The PDK used here is ASAP7 with modified .lib files: the timing, capacitance and power values were changed, while the .lef, .gds and wire RC files are unchanged. All results below are for the modified .lib, and differ from what the original PDK gives.

File: src/rtl/me_block_loader.sv
// Stream loader for Me_engine: fills the current-block and reference-window memories, then runs go/done.
// Optional watchdog on the go/done handshake is built when ME_LOADER_TIMEOUT_EN is defined.
module me_block_loader #(
    parameter int CUR_WORDS      = 32,
    parameter int REF_WORDS      = 128,
    parameter int TIMEOUT_CYCLES = 4096
) (
    input  logic                         clk,
    input  logic                         reset,
    input  logic                         in_valid,
    output logic                         in_ready,
    input  logic [63:0]                  in_data,
    input  logic [1:0]                   cfg_r,
    output logic [1:0]                   r,
    output logic [$clog2(CUR_WORDS)-1:0] address_write_cur,
    output logic [63:0]                  data_write_cur,
    output logic                         write_enable_cur,
    output logic [$clog2(REF_WORDS)-1:0] address_write_ref,
    output logic [63:0]                  data_write_ref,
    output logic                         write_enable_ref,
    output logic                         go,
    input  logic                         done,
    output logic [15:0]                  block_count,
    output logic                         timeout
);
    localparam int CUR_AW = $clog2(CUR_WORDS);
    localparam int REF_AW = $clog2(REF_WORDS);
    localparam int CNT_W  = (CUR_AW > REF_AW) ? CUR_AW : REF_AW;
    localparam logic [CNT_W-1:0] CUR_LAST = CNT_W'(CUR_WORDS - 1);
    localparam logic [CNT_W-1:0] REF_LAST = CNT_W'(REF_WORDS - 1);

    typedef enum logic [2:0] {LOAD_CUR, LOAD_REF, FLUSH, RUN, RELEASE} state_t;

    state_t              state_q, state_d;
    logic [CNT_W-1:0]    cnt_q, cnt_d;
    logic                in_ready_q;
    logic [1:0]          r_q;
    logic [CUR_AW-1:0]   addr_cur_q;
    logic [63:0]         data_cur_q;
    logic                we_cur_q;
    logic [REF_AW-1:0]   addr_ref_q;
    logic [63:0]         data_ref_q;
    logic                we_ref_q;
    logic                go_q;
    logic [15:0]         block_count_q;
    logic                accept;
    logic                accept_cur;
    logic                accept_ref;
    logic                finish;
    logic                timeout_hit;

    assign accept     = in_valid && in_ready_q;
    assign accept_cur = accept && (state_q == LOAD_CUR);
    assign accept_ref = accept && (state_q == LOAD_REF);
    assign finish     = (state_q == RUN) && done;

    always_ff @(posedge clk) begin
        if (reset) begin
            state_q <= LOAD_CUR;
            cnt_q   <= '0;
        end else begin
            state_q <= state_d;
            cnt_q   <= cnt_d;
        end
    end

    // NOTE: every variable gets a default before the case so no path can infer a latch.
    always_comb begin
        state_d = state_q;
        cnt_d   = cnt_q;
        case (state_q)
            LOAD_CUR: if (accept) begin
                if (cnt_q == CUR_LAST) begin
                    state_d = LOAD_REF;
                    cnt_d   = '0;
                end else begin
                    cnt_d = cnt_q + CNT_W'(1);
                end
            end
            LOAD_REF: if (accept) begin
                if (cnt_q == REF_LAST) begin
                    state_d = FLUSH;
                    cnt_d   = '0;
                end else begin
                    cnt_d = cnt_q + CNT_W'(1);
                end
            end
            FLUSH:    state_d = RUN;
            RUN:      if (done || timeout_hit) state_d = RELEASE;
            RELEASE:  if (!done) state_d = LOAD_CUR;
            default:  state_d = LOAD_CUR;
        endcase
    end

    always_ff @(posedge clk) begin
        if (reset) begin
            in_ready_q    <= 1'b0;
            r_q           <= '0;
            addr_cur_q    <= '0;
            data_cur_q    <= '0;
            we_cur_q      <= 1'b0;
            addr_ref_q    <= '0;
            data_ref_q    <= '0;
            we_ref_q      <= 1'b0;
            go_q          <= 1'b0;
            block_count_q <= '0;
        end else begin
            in_ready_q <= (state_d == LOAD_CUR) || (state_d == LOAD_REF);
            // go is delayed one cycle behind RUN entry and drops on the completing edge.
            go_q       <= (state_q == RUN) && (state_d == RUN);
            we_cur_q   <= accept_cur;
            we_ref_q   <= accept_ref;
            if (accept_cur) begin
                addr_cur_q <= cnt_q[CUR_AW-1:0];
                data_cur_q <= in_data;
                if (cnt_q == '0) r_q <= cfg_r;
            end
            if (accept_ref) begin
                addr_ref_q <= cnt_q[REF_AW-1:0];
                data_ref_q <= in_data;
            end
            if (finish) block_count_q <= block_count_q + 16'd1;
        end
    end

`ifdef ME_LOADER_TIMEOUT_EN
    logic [31:0] run_cnt_q;
    logic        timeout_q;

    assign timeout_hit = (state_q == RUN) && (run_cnt_q == 32'(TIMEOUT_CYCLES - 1));

    always_ff @(posedge clk) begin
        if (reset) begin
            run_cnt_q <= '0;
            timeout_q <= 1'b0;
        end else begin
            run_cnt_q <= (state_q == RUN) ? run_cnt_q + 32'd1 : 32'd0;
            // A done landing on the same edge wins: that block counts as completed.
            timeout_q <= timeout_hit && !done;
        end
    end

    assign timeout = timeout_q;
`else
    assign timeout_hit = 1'b0;
    assign timeout     = 1'b0;
`endif

    assign in_ready          = in_ready_q;
    assign r                 = r_q;
    assign address_write_cur = addr_cur_q;
    assign data_write_cur    = data_cur_q;
    assign write_enable_cur  = we_cur_q;
    assign address_write_ref = addr_ref_q;
    assign data_write_ref    = data_ref_q;
    assign write_enable_ref  = we_ref_q;
    assign go                = go_q;
    assign block_count       = block_count_q;
endmodule

File: config.mk
export PLATFORM = asap7
export DESIGN_NAME = me_block_loader
export DESIGN_NICKNAME = d
export VERILOG_FILES = /design/src/rtl/me_block_loader.sv
export SDC_FILE = /design/constraint.sdc
export NUM_CORES = 1
export LEC_CHECK = 0
export BC_NLDM_LIB_FILES = /design/modified/asap7sc7p5t_AO_RVT_FF_nldm_211120.lib /design/modified/asap7sc7p5t_INVBUF_RVT_FF_nldm_220122.lib /design/modified/asap7sc7p5t_OA_RVT_FF_nldm_211120.lib /design/modified/asap7sc7p5t_SIMPLE_RVT_FF_nldm_211120.lib /design/modified/asap7sc7p5t_SEQ_RVT_FF_nldm_220123.lib
export BUFFER_PORTS_ARGS = -buffer_cell BUFx2_ASAP7_75t_R
export CORE_AREA = 1.5 1.5 16 16.2
export CORNER = BC
export DETAILED_ROUTE_END_ITERATION = 16
export DIE_AREA = 0 0 17.5 17.7
export PLACE_DENSITY = 0.77
export SYNTH_ARGS = -nofsm -noshare
export SYNTH_HDL_FRONTEND = slang
export SYNTH_SLANG_ARGS = --single-unit
File: constraint.sdc
# times in ps, capacitances in fF
create_clock -name clk -period 290 [get_ports clk]
set_clock_uncertainty 5 [all_clocks]
set_input_delay 14.5 -clock clk [delete_from_list [all_inputs] [get_ports clk]]
set_output_delay 14.5 -clock clk [all_outputs]
set_load 0.5 [all_outputs]
File: asap7_excerpts/config.mk
# Some lines of asap7/config.mk
# A value set with ?= is a default, which the design's own settings replace.
export DONT_USE_CELLS          = *x1p*_ASAP7* *xp*_ASAP7*
export DONT_USE_CELLS          += SDF* ICG*
export PLACE_DENSITY ?= 0.60
export MIN_ROUTING_LAYER       ?= M2
export MIN_CLK_ROUTING_LAYER   ?= M4
export MAX_ROUTING_LAYER       ?= M7
File: asap7_excerpts/tech.lef
# Some lines of asap7/lef/asap7_tech_1x_201209.lef
LAYER M2
  TYPE ROUTING ;
  DIRECTION HORIZONTAL ;
  WIDTH 0.018 ;
  PITCH 0.045 0.036 ;
END M2
LAYER M3
  TYPE ROUTING ;
  DIRECTION VERTICAL ;
  PITCH 0.036 ;
  WIDTH 0.018 ;
END M3
LAYER M4
  TYPE ROUTING ;
  DIRECTION HORIZONTAL ;
  PITCH 0.048 ;
  WIDTH 0.024 ;
END M4
LAYER M5
  TYPE ROUTING ;
  DIRECTION VERTICAL ;
  PITCH 0.048 ;
  WIDTH 0.024 ;
END M5
LAYER M6
  TYPE ROUTING ;
  DIRECTION HORIZONTAL ;
  PITCH 0.064 ;
  WIDTH 0.032 ;
END M6
LAYER M7
  TYPE ROUTING ;
  DIRECTION VERTICAL ;
  PITCH 0.064 ;
  WIDTH 0.032 ;
  TYPE ROUTING ;
  DIRECTION VERTICAL ;
END M7
# Some lines of asap7/lef/asap7sc7p5t_28_R_1x_220121a.lef
SITE asap7sc7p5t
  CLASS CORE ;
  SIZE 0.054 BY 0.270 ;
END asap7sc7p5t
File: asap7_excerpts/setRC.tcl
# Some lines of asap7/setRC.tcl
# Resistance in kohm and capacitance in fF, per um of wire. Final timing uses extracted values instead.
set_layer_rc -layer M2 -resistance 4.62311E-02 -capacitance 1.84542E-01
set_layer_rc -layer M3 -resistance 3.63251E-02 -capacitance 1.53955E-01
set_layer_rc -layer M4 -resistance 2.03083E-02 -capacitance 1.89434E-01
set_layer_rc -layer M5 -resistance 1.93005E-02 -capacitance 1.71593E-01
set_layer_rc -layer M6 -resistance 1.18619E-02 -capacitance 1.76146E-01
set_layer_rc -layer M7 -resistance 1.25311E-02 -capacitance 1.47030E-01
set_wire_rc -signal -resistance 3.23151E-02 -capacitance 1.73323E-01
set_wire_rc -clock -resistance 5.13971E-02 -capacitance 1.44549E-01
File: asap7_excerpts/modified/cells.lib
/* modified .lib: these are not the original PDK's values */
/* An excerpt, not the whole library; the values are the modified ones that the flow read. It holds,
   for a selection of cell families, the type with the most instances after synthesis (run 1). It
   also covers part of the worst setup path after layout (run 1). Some of that path's arcs have
   their delay table, with only the index points near the path's slews and loads. Of an arc's
   conditions, only those that set its delay on the path are kept. The other tables are samples, cut
   to their first index points. All files have the units and conditions of the first. Everything
   else is left out. */
/* /design/modified/asap7sc7p5t_AO_RVT_FF_nldm_211120.lib (modified) */
library (asap7sc7p5t_AO_RVT_FF_nldm_211120) {
  delay_model : table_lookup;
  capacitive_load_unit (1,ff);
  leakage_power_unit : "1pW";
  time_unit : "1ps";
  voltage_unit : "1V";
  nom_voltage : 0.77;
  lu_table_template (delay_template_7x7_x1) {
    variable_1 : input_net_transition;
    variable_2 : total_output_net_capacitance;
  }
  cell (AOI21x1_ASAP7_75t_R) {
    area : 0.11664;
    leakage_power () {
      value : 222.988;
    }
    pin (Y) {
      direction : output;
      function : "(!A1 * !B) + (!A2 * !B)";
      timing () {
        related_pin : "A1";
        timing_sense : negative_unate;
        timing_type : combinational;
        cell_rise (delay_template_7x7_x1) {
          index_1 ("5, 10, 20");
          index_2 ("0.36, 0.72");
          values ( \
            "5.84878, 6.86428", \
            "6.77018, 7.89911", \
            "8.03082, 9.33073" \
          );
        }
      }
    }
    pin (A1) {
      direction : input;
      capacitance : 1.02903;
      rise_capacitance : 1.01532;
      fall_capacitance : 1.02903;
    }
    pin (A2) {
      direction : input;
      capacitance : 0.904509;
      rise_capacitance : 0.903737;
      fall_capacitance : 0.904509;
    }
    pin (B) {
      direction : input;
      capacitance : 1.03054;
      rise_capacitance : 1.03054;
      fall_capacitance : 1.02848;
    }
  }
}
/* /design/modified/asap7sc7p5t_INVBUF_RVT_FF_nldm_220122.lib (modified) */
library (asap7sc7p5t_INVBUF_RVT_FF_nldm_211120) {
  lu_table_template (delay_template_7x7_x1) {
    variable_1 : input_net_transition;
    variable_2 : total_output_net_capacitance;
  }
  power_lut_template (power_template_7x7_x1) {
    variable_1 : input_transition_time;
    variable_2 : total_output_net_capacitance;
  }
  cell (BUFx2_ASAP7_75t_R) {
    area : 0.0729;
    leakage_power () {
      value : 166.999;
    }
    pin (Y) {
      direction : output;
      function : "A";
    }
    pin (A) {
      direction : input;
      capacitance : 0.4097;
      rise_capacitance : 0.4097;
      fall_capacitance : 0.409461;
    }
  }
  cell (BUFx3_ASAP7_75t_R) {
    area : 0.08748;
    pin (Y) {
      direction : output;
      function : "A";
      timing () {
        related_pin : "A";
        timing_sense : positive_unate;
        timing_type : combinational;
        cell_fall (delay_template_7x7_x1) {
          index_1 ("5, 10");
          index_2 ("23.04, 46.08, 92.16");
          values ( \
            "22.4782, 35.7219, 62.1395", \
            "23.6799, 36.9296, 63.3432" \
          );
        }
      }
    }
    pin (A) {
      direction : input;
      capacitance : 0.492394;
      rise_capacitance : 0.49229;
      fall_capacitance : 0.492394;
    }
  }
  cell (INVx1_ASAP7_75t_R) {
    area : 0.04374;
    leakage_power () {
      value : 78.605;
    }
    pin (Y) {
      direction : output;
      function : "!A";
      timing () {
        related_pin : "A";
        timing_sense : negative_unate;
        timing_type : combinational;
        cell_fall (delay_template_7x7_x1) {
          index_1 ("10, 20, 40");
          index_2 ("5.76, 11.52, 23.04");
          values ( \
            "11.324, 19.6911, 36.4243", \
            "13.387, 21.6943, 38.4526", \
            "17.1674, 25.7713, 42.5072" \
          );
        }
      }
      internal_power () {
        related_pin : "A";
        rise_power (power_template_7x7_x1) {
          index_1 ("5, 10, 20");
          index_2 ("0.72, 1.44, 2.88");
          values ( \
            "0.134258, 0.138273, 0.141568", \
            "0.129267, 0.131684, 0.13413", \
            "0.131011, 0.131955, 0.132743" \
          );
        }
      }
    }
    pin (A) {
      direction : input;
      capacitance : 0.546973;
      rise_capacitance : 0.546942;
      fall_capacitance : 0.546973;
    }
  }
}
/* /design/modified/asap7sc7p5t_OA_RVT_FF_nldm_211120.lib (modified) */
library (asap7sc7p5t_OA_RVT_FF_nldm_211120) {
  lu_table_template (delay_template_7x7_x1) {
    variable_1 : input_net_transition;
    variable_2 : total_output_net_capacitance;
  }
  power_lut_template (power_template_7x7_x1) {
    variable_1 : input_transition_time;
    variable_2 : total_output_net_capacitance;
  }
  cell (OA211x2_ASAP7_75t_R) {
    area : 0.11664;
    leakage_power () {
      value : 296.649;
    }
    pin (Y) {
      direction : output;
      function : "(A1 * B * C) + (A2 * B * C)";
      timing () {
        related_pin : "B";
        timing_sense : positive_unate;
        timing_type : combinational;
        when : "(A1 * A2 * C)";
        cell_fall (delay_template_7x7_x1) {
          index_1 ("5, 10");
          index_2 ("1.44, 2.88");
          values ( \
            "19.4339, 21.6218", \
            "20.6374, 22.8229" \
          );
        }
      }
      internal_power () {
        related_pin : "C";
        when : "(!A1 * A2 * B)";
        rise_power (power_template_7x7_x1) {
          index_1 ("5, 10, 20");
          index_2 ("1.44, 2.88");
          values ( \
            "0.295083, 0.302797", \
            "0.292346, 0.299799", \
            "0.28895, 0.295246" \
          );
        }
      }
    }
    pin (A1) {
      direction : input;
      capacitance : 0.562813;
      rise_capacitance : 0.558105;
      fall_capacitance : 0.562813;
    }
    pin (A2) {
      direction : input;
      capacitance : 0.593236;
      rise_capacitance : 0.59287;
      fall_capacitance : 0.593236;
    }
    pin (B) {
      direction : input;
      capacitance : 0.454498;
      rise_capacitance : 0.454498;
      fall_capacitance : 0.447503;
    }
    pin (C) {
      direction : input;
      capacitance : 0.465151;
      rise_capacitance : 0.465151;
      fall_capacitance : 0.456708;
    }
  }
}
/* /design/modified/asap7sc7p5t_SIMPLE_RVT_FF_nldm_211120.lib (modified) */
library (asap7sc7p5t_SIMPLE_RVT_FF_nldm_250407) {
  lu_table_template (delay_template_7x7) {
    variable_1 : input_net_transition;
    variable_2 : total_output_net_capacitance;
  }
  cell (AND3x1_ASAP7_75t_R) {
    area : 0.08748;
    cell_leakage_power : 130.254;
    leakage_power () {
      value : 130.254;
    }
    pin (Y) {
      direction : output;
      function : "(A * B * C)";
      timing () {
        related_pin : "A";
        timing_sense : positive_unate;
        timing_type : combinational;
        cell_rise (delay_template_7x7) {
          index_1 ("5, 10");
          index_2 ("0.72, 1.44, 2.88");
          values ( \
            "15.5534, 18.0812, 22.3976", \
            "16.7933, 19.3071, 23.6168" \
          );
        }
      }
    }
    pin (A) {
      direction : input;
      capacitance : 0.705588;
      rise_capacitance : 0.704616;
      fall_capacitance : 0.705588;
    }
    pin (B) {
      direction : input;
      capacitance : 0.661443;
      rise_capacitance : 0.661443;
      fall_capacitance : 0.649378;
    }
    pin (C) {
      direction : input;
      capacitance : 0.69705;
      rise_capacitance : 0.69705;
      fall_capacitance : 0.684156;
    }
  }
  cell (NAND2x1_ASAP7_75t_R) {
    area : 0.08748;
    cell_leakage_power : 205.924;
    leakage_power () {
      value : 205.924;
    }
    pin (Y) {
      direction : output;
      function : "(!A) + (!B)";
      timing () {
        related_pin : "A";
        timing_sense : negative_unate;
        timing_type : combinational;
        cell_rise (delay_template_7x7) {
          index_1 ("5, 10, 20");
          index_2 ("0.72, 1.44");
          values ( \
            "5.89375, 7.41547", \
            "7.13942, 8.67023", \
            "9.34367, 11.1651" \
          );
        }
      }
    }
    pin (A) {
      direction : input;
      capacitance : 0.906343;
      rise_capacitance : 0.906343;
      fall_capacitance : 0.87806;
    }
    pin (B) {
      direction : input;
      capacitance : 0.907662;
      rise_capacitance : 0.90631;
      fall_capacitance : 0.907662;
    }
  }
  cell (NOR2x1_ASAP7_75t_R) {
    area : 0.08748;
    cell_leakage_power : 90.8283;
    leakage_power () {
      value : 90.8283;
    }
    pin (Y) {
      direction : output;
      function : "(!A * !B)";
      timing () {
        related_pin : "A";
        timing_sense : negative_unate;
        timing_type : combinational;
        cell_rise (delay_template_7x7) {
          index_1 ("5, 10, 20");
          index_2 ("0.72, 1.44, 2.88");
          values ( \
            "5.21697, 6.66946, 9.51034", \
            "6.15405, 7.6529, 10.508", \
            "7.36131, 9.14835, 12.3208" \
          );
        }
      }
    }
    pin (A) {
      direction : input;
      capacitance : 0.795291;
      rise_capacitance : 0.768508;
      fall_capacitance : 0.795291;
    }
    pin (B) {
      direction : input;
      capacitance : 0.806059;
      rise_capacitance : 0.806059;
      fall_capacitance : 0.804628;
    }
  }
  cell (OR2x2_ASAP7_75t_R) {
    area : 0.08748;
    cell_leakage_power : 191.17;
    leakage_power () {
      value : 191.17;
    }
    pin (Y) {
      direction : output;
      function : "(A) + (B)";
      timing () {
        related_pin : "B";
        timing_sense : positive_unate;
        timing_type : combinational;
        cell_fall (delay_template_7x7) {
          index_1 ("80, 160");
          index_2 ("1.44, 2.88");
          values ( \
            "26.6457, 28.8749", \
            "34.0613, 36.5138" \
          );
        }
      }
    }
    pin (A) {
      direction : input;
      capacitance : 0.48226;
      rise_capacitance : 0.471669;
      fall_capacitance : 0.48226;
    }
    pin (B) {
      direction : input;
      capacitance : 0.480515;
      rise_capacitance : 0.480515;
      fall_capacitance : 0.480036;
    }
  }
  cell (OR4x1_ASAP7_75t_R) {
    area : 0.10206;
    pin (Y) {
      direction : output;
      function : "(A) + (B) + (C) + (D)";
      timing () {
        related_pin : "B";
        timing_sense : positive_unate;
        timing_type : combinational;
        cell_fall (delay_template_7x7) {
          index_1 ("10, 20, 40");
          index_2 ("0.72, 1.44");
          values ( \
            "20.7361, 23.1515", \
            "22.534, 24.9434", \
            "25.7679, 28.271" \
          );
        }
      }
    }
    pin (A) {
      direction : input;
      capacitance : 0.551821;
      rise_capacitance : 0.551821;
      fall_capacitance : 0.550519;
    }
    pin (B) {
      direction : input;
      capacitance : 0.515462;
      rise_capacitance : 0.505801;
      fall_capacitance : 0.515462;
    }
    pin (C) {
      direction : input;
      capacitance : 0.514361;
      rise_capacitance : 0.503719;
      fall_capacitance : 0.514361;
    }
    pin (D) {
      direction : input;
      capacitance : 0.529572;
      rise_capacitance : 0.518003;
      fall_capacitance : 0.529572;
    }
  }
  cell (TIELOx1_ASAP7_75t_R) {
    area : 0.04374;
    cell_leakage_power : 3.31377;
    leakage_power () {
      value : 3.31377;
    }
    pin (L) {
      direction : output;
      function : "0";
    }
  }
  cell (XNOR2x2_ASAP7_75t_R) {
    area : 0.16038;
    cell_leakage_power : 223.829;
    leakage_power () {
      value : 223.829;
    }
    pin (Y) {
      direction : output;
      function : "(A * B) + (!A * !B)";
      timing () {
        related_pin : "A";
        timing_sense : non_unate;
        timing_type : combinational;
        cell_rise (delay_template_7x7) {
          index_1 ("5, 10");
          index_2 ("1.44, 2.88, 5.76");
          values ( \
            "18.2471, 20.2424, 23.8247", \
            "19.2638, 21.2639, 24.8426" \
          );
        }
      }
    }
    pin (A) {
      direction : input;
      capacitance : 0.76839;
      rise_capacitance : 0.763839;
      fall_capacitance : 0.76839;
    }
    pin (B) {
      direction : input;
      capacitance : 0.720181;
      rise_capacitance : 0.720181;
      fall_capacitance : 0.651934;
    }
  }
}
/* /design/modified/asap7sc7p5t_SEQ_RVT_FF_nldm_220123.lib (modified) */
library (asap7sc7p5t_SEQ_RVT_FF_nldm_220123) {
  lu_table_template (delay_template_7x7) {
    variable_1 : input_net_transition;
    variable_2 : total_output_net_capacitance;
  }
  power_lut_template (passive_power_template_7x1) {
    variable_1 : input_transition_time;
  }
  cell (DFFHQNx1_ASAP7_75t_R) {
    area : 0.2916;
    leakage_power () {
      value : 296.875;
    }
    pin (QN) {
      direction : output;
      function : "IQN";
      timing () {
        related_pin : "CLK";
        timing_sense : non_unate;
        timing_type : rising_edge;
        cell_rise (delay_template_7x7) {
          index_1 ("5, 10, 20");
          index_2 ("2.88, 5.76");
          values ( \
            "31.8997, 38.7371", \
            "33.0541, 39.907", \
            "35.003, 41.8416" \
          );
        }
      }
    }
    pin (CLK) {
      direction : input;
      capacitance : 0.370627;
      rise_capacitance : 0.367389;
      fall_capacitance : 0.370627;
      internal_power () {
        when : "(!D * !QN)";
        fall_power (passive_power_template_7x1) {
          index_1 ("5, 10, 20");
          values ( \
            "0.883225, 0.876096, 0.86975" \
          );
        }
      }
    }
    pin (D) {
      direction : input;
      capacitance : 0.441158;
      rise_capacitance : 0.441158;
      fall_capacitance : 0.439672;
    }
    ff (IQN,IQNN) {
      clocked_on : "CLK";
      next_state : "!D";
    }
  }
}
(results with the modified .lib)
==> Word-level counts from Yosys, hierarchy flattened <==
Index checks and enable logic that the tools add are counted.
{ "op_classes": {"muxes": 12, "n_reduce_logical": 12, "n_eq_ne": 10, "addsub": 2} }
{ "ops": {"columns": ["op", "n"], "rows": [
  ["$mux 7", 4],
  ["$mux 3", 6],
  ["$add 16x1->16 const B", 1],
  ["$pmux 3 s5", 1],
  ["$pmux 7 s2", 1],
  ["$eq 3x2->1 const B", 3],
  ["$add 7x1->7 const B", 1],
  ["$eq 7x5->1 const B", 1],
  ["$eq 7x7->1 const B", 1],
  ["$logic_not 7->1", 1],
  ["$eq 3x1->1 const B", 2],
  ["$logic_not 3->1", 2],
  ["$logic_and 1x1->1", 5],
  ["$ne 2x2->1 const B", 2],
  ["$eq 3x3->1 const B", 1],
  ["$reduce_and 3->1", 1],
  ["$reduce_and 2->1", 1],
  ["$reduce_bool 2->1", 1],
  ["$logic_or 1x1->1", 1]
]} }
{ "word_totals": {"input_bits": 70, "reg_bits": 172, "output_inout_bits": 163, "word_cells": 48} }

==> Logic depth before layout (Yosys ltp) <==
Gate-level depths: netlist (run 1).
{ "logic_depth": {"word_depth": 6, "depth_mapped": 7, "depth_no_buf": 4} }

==> Least setup slack after synthesis (run 1) <==
OpenSTA, ideal clock, no wires.
{ "synth_timing": {"path_type": "register -> register", "startpoint": "reg block_count_q[3] (netlist: block_count[3])", "endpoint": "reg block_count_q[10] (netlist: block_count[10])", "slack_ps": 136.6, "setup_time_ps": 11.5, "path_buffers": 1, "period_less_slack_ps": 153.4, "stages_incl_launch_ff": 6, "required_time_ps": 273.5, "arrival_ps": 136.9, "cell_sequence": "DFFHQNx1 -> OR4x1 -> OR4x2 -> BUFx2 -> OR5x1 -> OAI21x1"} }
{ "synth_between": {"elab_chain_cells": 1} }
{ "synth_lines": {"columns": ["element", "line", "text"], "rows": [
  ["start, declared", "45", "logic [15:0] block_count_q;"],
  ["start signal, assigned", "122", "if (finish) block_count_q <= block_count_q + 16'd1;"],
  ["$add 16x1->16", "122", null]
]} }
No other way between the ends.
A chain may end at the register's enable or synchronous reset.

==> Worst setup path in the final report (run 1) <==
{ "layout_timing": {"startpoint": "reg state_q[2]", "endpoint": "reg data_cur_q[3] (netlist: data_write_cur[3])"} }
{ "layout_between": {"elab_chain_cells": 2} }
{ "layout_lines": {"columns": ["element", "line", "text"], "rows": [
  ["start, declared", "34", "state_t state_q, state_d;"],
  ["start signal, assigned", "62", "state_q <= state_d;"],
  ["$logic_not 3->1", "53", "assign accept_cur = accept && (state_q == LOAD_CUR);"],
  ["$logic_and 1x1->1", "53", null],
  ["end signal, assigned", "115", "data_cur_q <= in_data;"],
  ["end, declared", "39", "logic [63:0] data_cur_q;"]
]} }
No other way between the ends.

==> Use of the excerpt's cells after synthesis (run 1) <==
{ "synth_cells_by_type": {"columns": ["cell", "n", "area_um2"], "rows": [
  ["INVx1", 179, 7.829],
  ["DFFHQNx1", 172, 50.155],
  ["OA211x2", 142, 16.563],
  ["NAND2x1", 79, 6.911],
  ["OR2x2", 69, 6.036],
  ["BUFx2", 61, 4.447],
  ["OR4x1", 12, 1.225],
  ["AND3x1", 10, 0.875],
  ["XNOR2x2", 7, 1.123],
  ["AOI21x1", 5, 0.583],
  ["NOR2x1", 4, 0.350],
  ["TIELOx1", 1, 0.044],
  ["other types (16)", 65, 7.173],
  ["all cells", 806, 103.314]
]} }

==> Slew, load and delay along the final worst setup path (run 1) <==
Loads are pin plus wire capacitance. Wire resistance can move a delay away from a plain table lookup.
{ "layout_launch": {"path_type": "register -> register", "launch_clock_arrival_ps": 39.8} }
{ "layout_arcs": {"columns": ["cell", "arc", "edge_in_out", "input_wire_delay_ps", "input_transition_ps", "fanout", "load_fF", "cell_delay_ps"], "rows": [
  ["DFFHQNx1", "CLK->QN", "rise->rise", 0.0, 9.6, 8, 5.59, 39.2],
  ["INVx1", "A->Y", "rise->fall", 0.3, 31.6, 10, 6.43, 16.4],
  ["OR4x1", "B->Y", "fall->fall", 0.6, 24.1, 1, 0.56, 22.6],
  ["BUFx3", "A->Y", "fall->fall", 0.0, 7.6, 72, 52.14, 18.7],
  ["OR2x2", "B->Y", "fall->fall", 43.8, 144.2, 1, 0.82, 31.5],
  ["OA211x2", "B->Y", "fall->fall", 0.1, 8.9, 1, 0.88, 19.5]
]} }
{ "layout_capture": {"arrival_ps": 232.6, "required_time_ps": 319.6, "slack_ps": 86.9} }

(results with the modified .lib)
==> impl_metrics.json, run 1 <==
{
  "placed_area_um2": 120,
  "grt_pass1_wl_um": 3850,
  "syn-num-nets": 876,
  "instances_no_fill": 1270,
  "cap_violations": 0,
  "dp_hpwl_um": 1680,
  "synth.distinct_cells": 28,
  "dieWidth_um": 17.5,
  "cts_buffer_depth": 2,
  "crit_type": "register to register",
  "io_pins": 233,
  "setup_viol": 0,
  "ir_drop_v": 0.00457,
  "start_util_pct": 49.0,
  "status": "complete, no violations",
  "grt_pass1_vias": 7657,
  "postLayoutCoreUtil_pct": 64.5,
  "finalHoldViolations": 0,
  "crit_required_ps": 320,
  "cts_root_buf": "BUFx4",
  "antennaDiodeCount": 0,
  "final_cell_mix": "BUFx2, INVx1, DFFHQNx1, OA211x2, NAND2x1",
  "power_density_mw_per_mm2": 14600,
  "relSlewSlack_pct": 52.4,
  "maxSlewViolCount": 0,
  "grt_max_degree": 73,
  "startpoint": "state_q[2]",
  "yosysWarnings": 1,
  "ctsResizeCount": 0,
  "synth_area_leaders": "DFFHQNx1, OA211x2, INVx1",
  "ant_nets": 0,
  "dr.pass1.iters": 4,
  "worstReg2RegEnd": "data_write_cur[3]",
  "numCtsBuffers": 17,
  "postRouteWirelength_um": 2480,
  "cp-end-kind": "register",
  "clock.fmax_mhz": 4920,
  "vias": 8221,
  "rsz0062_at_grt": "false",
  "critPathLaunchType": "register",
  "multi_input_area_um2": 40.5,
  "drtIter0Drc": 157,
  "use_m4_pct": 3.52,
  "r2r-start": "state_q[2]",
  "grt.m2_usage_pct": 20.7,
  "port_buffers": 231,
  "overflow": 0,
  "tightest_slew_ps": 152,
  "final_area_um2": 136,
  "die_area_um2": 310,
  "crit_arrival_ps": 233,
  "core_area_um2": 211,
  "drive_above_1_share_pct": 56.2,
  "grt_util_m3_pct": 19.1,
  "postCtsHoldBufs": 136,
  "path_max_fanout": 72,
  "period_share_pct": 70.0,
  "setup-tns-final_ps": 0,
  "area_delta_synth_final_pct": 31.8,
  "ys_seq_area_share_pct": 48.5,
  "ys_ff_latch": 172,
  "regArea_um2": 50.2,
  "reg2reg_slack_ps": 87,
  "crit_end": "data_write_cur[3]",
  "fin_nets": 1219,
  "post-cts-setup-buffer-count": 0,
  "dp_cells": 1093,
  "grt.total_usage_pct": 9.46,
  "die_y_um": 17.7,
  "min_path_type": "primary input to register",
  "synthCells": 806,
  "cts_tree": "done",
  "drt-vias-per-instance": 6.47,
  "drc": 0,
  "cts.sinks": 172,
  "fin_crit_ps": 203,
  "final_common_cell": "BUFx2",
  "synth_top_cell_by_area": "DFFHQNx1",
  "top_usage_layer": "M2",
  "synth_area_um2": 103,
  "n_fill_cell": 1017,
  "clock_latency_ps": 40,
  "reg2regPathDepth": 5,
  "synth.avg_cell_area_um2": 0.128,
  "num_rows": 54,
  "htree_levels": 4,
  "synth_top_area_share_pct": 48.5,
  "gp_congestion": 0.551,
  "p_leak_nw": 187,
  "clk_pin_slew_ps": 10,
  "routedWlPerCell_um": 1.95
}
-- worst min-delay path by stage --
stage	slack, ps	endpoint	cells past startpoint	start
6_report	2	data_write_ref[38]	4	in_data[38]
5_1_grt	0.2	data_write_ref[14]	4	in_data[14]
4_1_cts	0.5	data_write_ref[16]	4	in_data[16]
3_5_place_dp	22	go	3	done
3_3_place_gp	22	go	3	done
2_1_floorplan	12	go	2	done
-- final cells by class --
| type | count | area share [%] |
|---|---|---|
| sequential | 172 | 36.8 |
| clock inverter | 11 | 1.07 |
| multi-input combinational | 390 | 29.7 |
| timing repair buffer | 387 | 21.0 |
| tap | 108 | 2.31 |
| clock buffer | 21 | 3.25 |
| tie | 1 | 0.0321 |
| inverter | 180 | 5.80 |
-- cells by family after synthesis --
family / after synthesis / synth area share [%]
other: 1 / 0.0423
flip-flops: 172 / 48.5
buffers and inverters: 243 / 12.2
AO/OA/AOI/OAI: 167 / 19.0
AND/OR/NAND/NOR: 216 / 19.1
XOR/XNOR: 7 / 1.09
-- synthesized netlist by cell type --
master,count
XNOR2x2,7
AOI21x1,5
AND2x2,8
OA31x2,1
NAND2x1,79
NOR3x1,3
INVx1,179
DFFHQNx1,172
OA21x2,2
OR4x2,1
NOR2x1,4
OR3x1,13
INVx2,1
AND4x1,7
AND3x1,10
NAND3x1,1
OA211x2,142
BUFx6f,2
OR5x1,7
OAI21x1,11
AOI211x1,2
BUFx2,61
AO33x2,1
TIELOx1,1
AND5x1,2
OR2x2,69
OR4x1,12
AO21x1,3
-- critical path: stages (launching register included) --
cell	delay (ps)
DFFHQNx1	39
INVx1	16
OR4x1	23
BUFx3	19
OR2x2	32
OA211x2	20
-- sequential cells by signal, indices dropped and copies added, names as in the netlist --
signal,flops
address_write_cur,5
address_write_ref,7
block_count,16
cnt_q,7
data_write_cur,64
data_write_ref,64
go,1
in_ready,1
r,2
state_q,3
write_enable_cur,1
write_enable_ref,1
-- per-layer routing --
| layer | up-vias | wire (um) | share of wire (%) |
|---|---|---|---|
| M4 | 152 | 240 | 9.7 |
| M3 | 558 | 1200 | 49 |
| M5 | 0 | 116 | 4.7 |
| M2 | 4232 | 914 | 37 |
| M6 | 0 | 0 | 0 |
| M1 | 3279 | - | - |
| M7 | - | 0 | 0 |
-- stage by stage --
step | hold WS, ps | power [mW] | setup slack (ps)
after global routing | 0.165 | 2.03 | 84.1
after global placement | 22.2 | 1.31 | 102
after CTS | 0.478 | 1.99 | 102
after detailed placement | 22.2 | 1.31 | 101
final | 2.18 | 1.99 | 86.9
after floorplan | 11.6 | 1.26 | 137
-- power by group --
part / switching [mW] / total [mW] / internal, mW
Combinational: 0.0748 / 0.188 / 0.113
Sequential: 0.00787 / 1.14 / 1.13
Clock: 0.291 / 0.662 / 0.371
Power figures use the tool's default switching activity.
==> run 2, diff against run 1 <==
==> constraint.sdc (replaced) <==
# times in ps, capacitances in fF
create_clock -name clk -period 206 [get_ports clk]
set_clock_uncertainty 5 [all_clocks]
set_input_delay 10.3 -clock clk [delete_from_list [all_inputs] [get_ports clk]]
set_output_delay 10.3 -clock clk [all_outputs]
set_load 0.5 [all_outputs]
(results with the modified .lib)
==> run 2 against run 1 <==
  * Total power is 38% higher
  * Final area is 3.7% higher
  * Routed wire length is 4.1% higher
  * Setup slack worse by 60 ps
  * Clock power is 32% higher
  * Count of clock-buffer cells in the layout is 2 lower
  * Combinational power is 40% higher
  * Critical path type unchanged
  * Critical endpoint is now data_write_ref[28]
==> impl_metrics.json, run 2 (synthesis gave the netlist of run 1 again) <==
{
  "finalHoldViolations": 0,
  "fin_nets": 1287,
  "ant_nets": 0,
  "regArea_um2": 50.2,
  "drc": 0,
  "tightest_slew_ps": 84.9,
  "core_area_um2": 211,
  "numCtsBuffers": 17,
  "port_buffers": 231,
  "grt.total_usage_pct": 9.87,
  "crit_required_ps": 232,
  "overflow": 0,
  "start_util_pct": 49.0,
  "cts_tree": "done",
  "htree_levels": 4,
  "crit_arrival_ps": 206,
  "setup_viol": 0,
  "rsz0062_at_grt": "false",
  "n_fill_cell": 917,
  "setup-tns-final_ps": 0,
  "grt_pass1_wl_um": 4010,
  "antennaDiodeCount": 0,
  "final_common_cell": "BUFx2",
  "area_delta_synth_final_pct": 36.8,
  "min_path_type": "primary input to register",
  "cap_violations": 0,
  "status": "complete, no violations",
  "gp_congestion": 0.561,
  "ir_drop_v": 0.00965,
  "relSlewSlack_pct": 73.5,
  "fin_crit_ps": 180,
  "path_max_fanout": 19,
  "post-cts-setup-buffer-count": 0,
  "cts_root_buf": "BUFx4",
  "maxSlewViolCount": 0,
  "multi_input_area_um2": 40.5,
  "dieWidth_um": 17.5,
  "power.total_mw": 2.74,
  "grt_pass1_vias": 7982,
  "dp_hpwl_um": 1750,
  "p_leak_nw": 199,
  "routedWlPerCell_um": 1.93,
  "postRouteWirelength_um": 2580,
  "die_y_um": 17.7,
  "vias": 8641,
  "power_density_mw_per_mm2": 19400,
  "drt-vias-per-instance": 6.46,
  "clk_pin_slew_ps": 11,
  "drive_above_1_share_pct": 58.6,
  "critPathLaunchType": "register",
  "num_rows": 54,
  "cp-end-kind": "register",
  "grt_max_degree": 51,
  "final_cell_mix": "BUFx2, INVx1, DFFHQNx1, OA211x2, NAND2x1",
  "clock.fmax_mhz": 5570,
  "crit_type": "register to register",
  "drtIter0Drc": 103,
  "cts.sinks": 172,
  "cts_buffer_depth": 2,
  "dr.pass1.iters": 4,
  "clock_latency_ps": 39,
  "io_pins": 233,
  "die_area_um2": 310,
  "period_share_pct": 87.1
}
==> run 2: cell count changes in the layout (fill, tap and decap cells not counted), sizes merged <==
cell,delta
INV,+1
BUF,+66
==> run 2: cell type report <==
class                      count  share of cell area (%)
inverter                     180                    5.59
clock inverter                12                    1.10
tap                          108                    2.23
multi-input combinational    390                    28.7
tie                            1                  0.0310
clock buffer                  19                    2.78
sequential                   172                    35.5
timing repair buffer         455                    24.1
==> run 2: power breakdown <==
| part | switching (mW) | internal [mW] | leakage (nW) |
|---|---|---|---|
| registers | 0.0111 | 1.59 | 55.4 |
| logic | 0.106 | 0.158 | 134 |
| clock network | 0.406 | 0.468 | 9.34 |
==> run 2: timing repair <==
item | in CTS | in global routing
hold buffers | 203 | 0
endpoints found under the hold margin | 141 | 0
gates resized for setup | 0 | 0
==> run 2: worst max-delay path, stage by stage (launching register included) <==
cell      delay [ps]
DFFHQNx1          39
INVx1             17
OR4x2             48
BUFx6f            21
NAND2x1            7
OA211x2           14
BUFx2              9
==> run 2: per-stage QoR <==
stage	setup WS [ps]	area [um2]	hold WS (ps)	std cells	utilization, %
CTS	31.2	141	1.14	1337	67.0
global placement	41.1	121	18.7	1103	57.4
floorplan	52.6	103	7.36	806	-
detailed placement	39.5	121	18.2	1103	57.4
global route	22.6	141	0.212	1337	67.0
finish	26.5	141	1.61	1337	67.0
==> run 2: layer usage <==
layer  vias to the layer above  track usage (%)  wire, um  share of wire, %
M1                        3414                -         -                 -
M2                        4486             21.5       920                36
M3                         595             20.2      1260                49
M4                         146             3.53       272                11
M5                           0             2.91       120               4.7
M6                           0                0         0                 0
M7                           -                0         0                 0
==> run 2: final timing paths <==
| path | start | to | slack (ps) | cells after the start |
|---|---|---|---|---|
| worst max-delay path | state_q[2] | data_write_ref[28] | 26 | 6 |
| worst max register to register | state_q[2] | data_write_ref[28] | 26 | 6 |
| worst min register to register | r[1] | r[1] | 27 | 1 |
| worst min-delay path | in_data[16] | data_write_cur[16] | 2 | 4 |
==> run 3, diff against run 2 <==
--- a/config.mk
+++ b/config.mk
@@ -7,11 +7,12 @@
 export LEC_CHECK = 0
 export BC_NLDM_LIB_FILES = /design/modified/asap7sc7p5t_AO_RVT_FF_nldm_211120.lib /design/modified/asap7sc7p5t_INVBUF_RVT_FF_nldm_220122.lib /design/modified/asap7sc7p5t_OA_RVT_FF_nldm_211120.lib /design/modified/asap7sc7p5t_SIMPLE_RVT_FF_nldm_211120.lib /design/modified/asap7sc7p5t_SEQ_RVT_FF_nldm_220123.lib
 export BUFFER_PORTS_ARGS = -buffer_cell BUFx2_ASAP7_75t_R
-export CORE_AREA = 1.5 1.5 16 16.2
+export CORE_AREA = 1 1 15.7 15.9
 export CORNER = BC
+export CTS_BUF_LIST = BUFx8_ASAP7_75t_R
 export DETAILED_ROUTE_END_ITERATION = 16
-export DIE_AREA = 0 0 17.5 17.7
-export PLACE_DENSITY = 0.77
+export DIE_AREA = 0 0 16.7 16.9
+export PLACE_DENSITY = 0.78
 export SYNTH_ARGS = -nofsm -noshare
 export SYNTH_HDL_FRONTEND = slang
 export SYNTH_SLANG_ARGS = --single-unit
==> constraint.sdc (replaced) <==
# times in ps, capacitances in fF
create_clock -name clk -period 150 [get_ports clk]
set_clock_uncertainty 5 [all_clocks]
set_input_delay 7.5 -clock clk [delete_from_list [all_inputs] [get_ports clk]]
set_output_delay 7.5 -clock clk [all_outputs]
set_load 0.5 [all_outputs]
(results with the modified .lib)
==> run 3 against run 2 <==
  * Sequential share of layout area grew 0.82 points
  * Hold slack better by 0.15 ps
  * Clock power rose by 17%
  * Final area shrank 2.3%
  * Combinational power rose by 38%
  * Sequential power grew 37%
  * Maximum frequency grew 24%
  * Critical path depth fell by 1
  * Setup slack worse by 21 ps
==> impl_metrics.json, run 3 (synthesis gave the netlist of run 1 again) <==
{
  "status": "complete, no violations",
  "gp_congestion": 0.550,
  "io_pins": 233,
  "antennaDiodeCount": 0,
  "clock_latency_ps": 33,
  "die_y_um": 16.9,
  "tightest_slew_ps": 51.4,
  "cts_tree": "done",
  "crit_type": "register to register",
  "clock.fmax_mhz": 6920,
  "instances_no_fill": 1295,
  "dr.pass1.iters": 3,
  "p_leak_nw": 197,
  "drt-vias-per-instance": 6.44,
  "dieWidth_um": 16.7,
  "drtIter0Drc": 243,
  "grt_pass1_vias": 7914,
  "dp_cells": 1129,
  "setup_viol": 0,
  "cts.sinks": 172,
  "port_buffers": 231,
  "period_share_pct": 96.3,
  "power_density_mw_per_mm2": 25900,
  "ant_nets": 0,
  "cts_root_buf": "BUFx8",
  "final_common_cell": "BUFx2",
  "setup-tns-final_ps": 0,
  "cts_buffer_depth": 2,
  "ir_drop_v": 0.00832,
  "grt_max_degree": 43,
  "postRouteWirelength_um": 2410,
  "cap_violations": 0,
  "maxSlewViolCount": 0,
  "start_util_pct": 48.4,
  "relSlewSlack_pct": 83.9,
  "final_cell_mix": "BUFx2, INVx1, DFFHQNx1, OA211x2, NAND2x1",
  "die_area_um2": 282,
  "fin_crit_ps": 144,
  "clk_pin_slew_ps": 12,
  "finalHoldViolations": 0,
  "core_area_um2": 213,
  "grt.total_usage_pct": 10.1,
  "drive_above_1_share_pct": 57.1,
  "critPathLaunchType": "register",
  "post-cts-setup-buffer-count": 0,
  "crit_arrival_ps": 167,
  "area_delta_synth_final_pct": 33.7,
  "fin_nets": 1245,
  "routedWlPerCell_um": 1.86,
  "htree_levels": 4,
  "crit_required_ps": 173,
  "cp-end-kind": "register",
  "rsz0062_at_grt": "false",
  "grt_pass1_wl_um": 3760,
  "path_max_fanout": 41,
  "n_fill_cell": 1048,
  "dp_hpwl_um": 1670,
  "numCtsBuffers": 17,
  "drc": 0,
  "num_rows": 54,
  "min_path_type": "primary input to register",
  "vias": 8344,
  "overflow": 0
}
==> run 3: changes by cell type in the layout (fill, tap and decap cells not counted), sizes merged <==
cell	delta
BUF	-44
CKINVDC	-1
INV	+3
==> run 3: layout make-up <==
class / instances / area (um2) / share of cell area [%]
clock buffer: 17 / 2.97 / 2.15
clock inverter: 14 / 1.52 / 1.10
inverter: 180 / 7.92 / 5.73
multi-input combinational: 390 / 40.5 / 29.3
sequential: 172 / 50.2 / 36.3
tap: 108 / 3.15 / 2.28
tie: 1 / 0.0437 / 0.0317
timing repair buffer: 413 / 31.8 / 23.1
==> run 3: path summary, 6_finish.rpt <==
kind / cells after the start / endpoint / slack, ps / from
setup / recovery: 5 / data_write_cur[23] / 6 / state_q[1]
hold / removal: 4 / data_write_ref[9] / 2 / in_data[9]
setup reg to reg: 5 / data_write_cur[23] / 6 / state_q[1]
hold reg to reg: 1 / r[0] / 27 / r[0]
==> run 3: what timing repair did <==
action | 4_1_cts | 5_1_grt
endpoints found under the setup margin | 0 | 6
gates resized for setup | 0 | 1
hold endpoints to repair | 135 | 0
hold buffers | 135 | 0
==> run 3: critical path: stages (launching register included) <==
cell      delay, ps
DFFHQNx1         31
NAND2x1          10
OR4x1            26
BUFx6f           14
OR2x2            21
OA211x2          18
==> run 3: layer usage <==
metal  GRT usage, %  wire (um)  up-vias
M5             2.98        107        0
M1                -          -     3330
M7                0          0        -
M2             22.5        910     4299
M3             20.4       1150      574
M6                0          0        0
M4             3.48        243      141
==> run 3: stage by stage <==
step                setup WS (ps)  utilization, %  hold slack [ps]  area (um2)  power, mW
finish                       5.56            64.7             1.75         138       3.58
global route                 2.61            64.7           0.0716         138       3.65
CTS                          7.94            64.7            0.571         138       3.59
detailed placement           7.08            58.0             15.5         124       2.55
global placement             7.77            58.0             15.9         124       2.55
floorplan                   0.148               -             4.56         103       2.43
==> run 3: power breakdown <==
part / total (mW) / switching, mW / internal [mW]
logic: 0.365 / 0.145 / 0.220
clock network: 1.02 / 0.548 / 0.475
registers: 2.19 / 0.0143 / 2.18
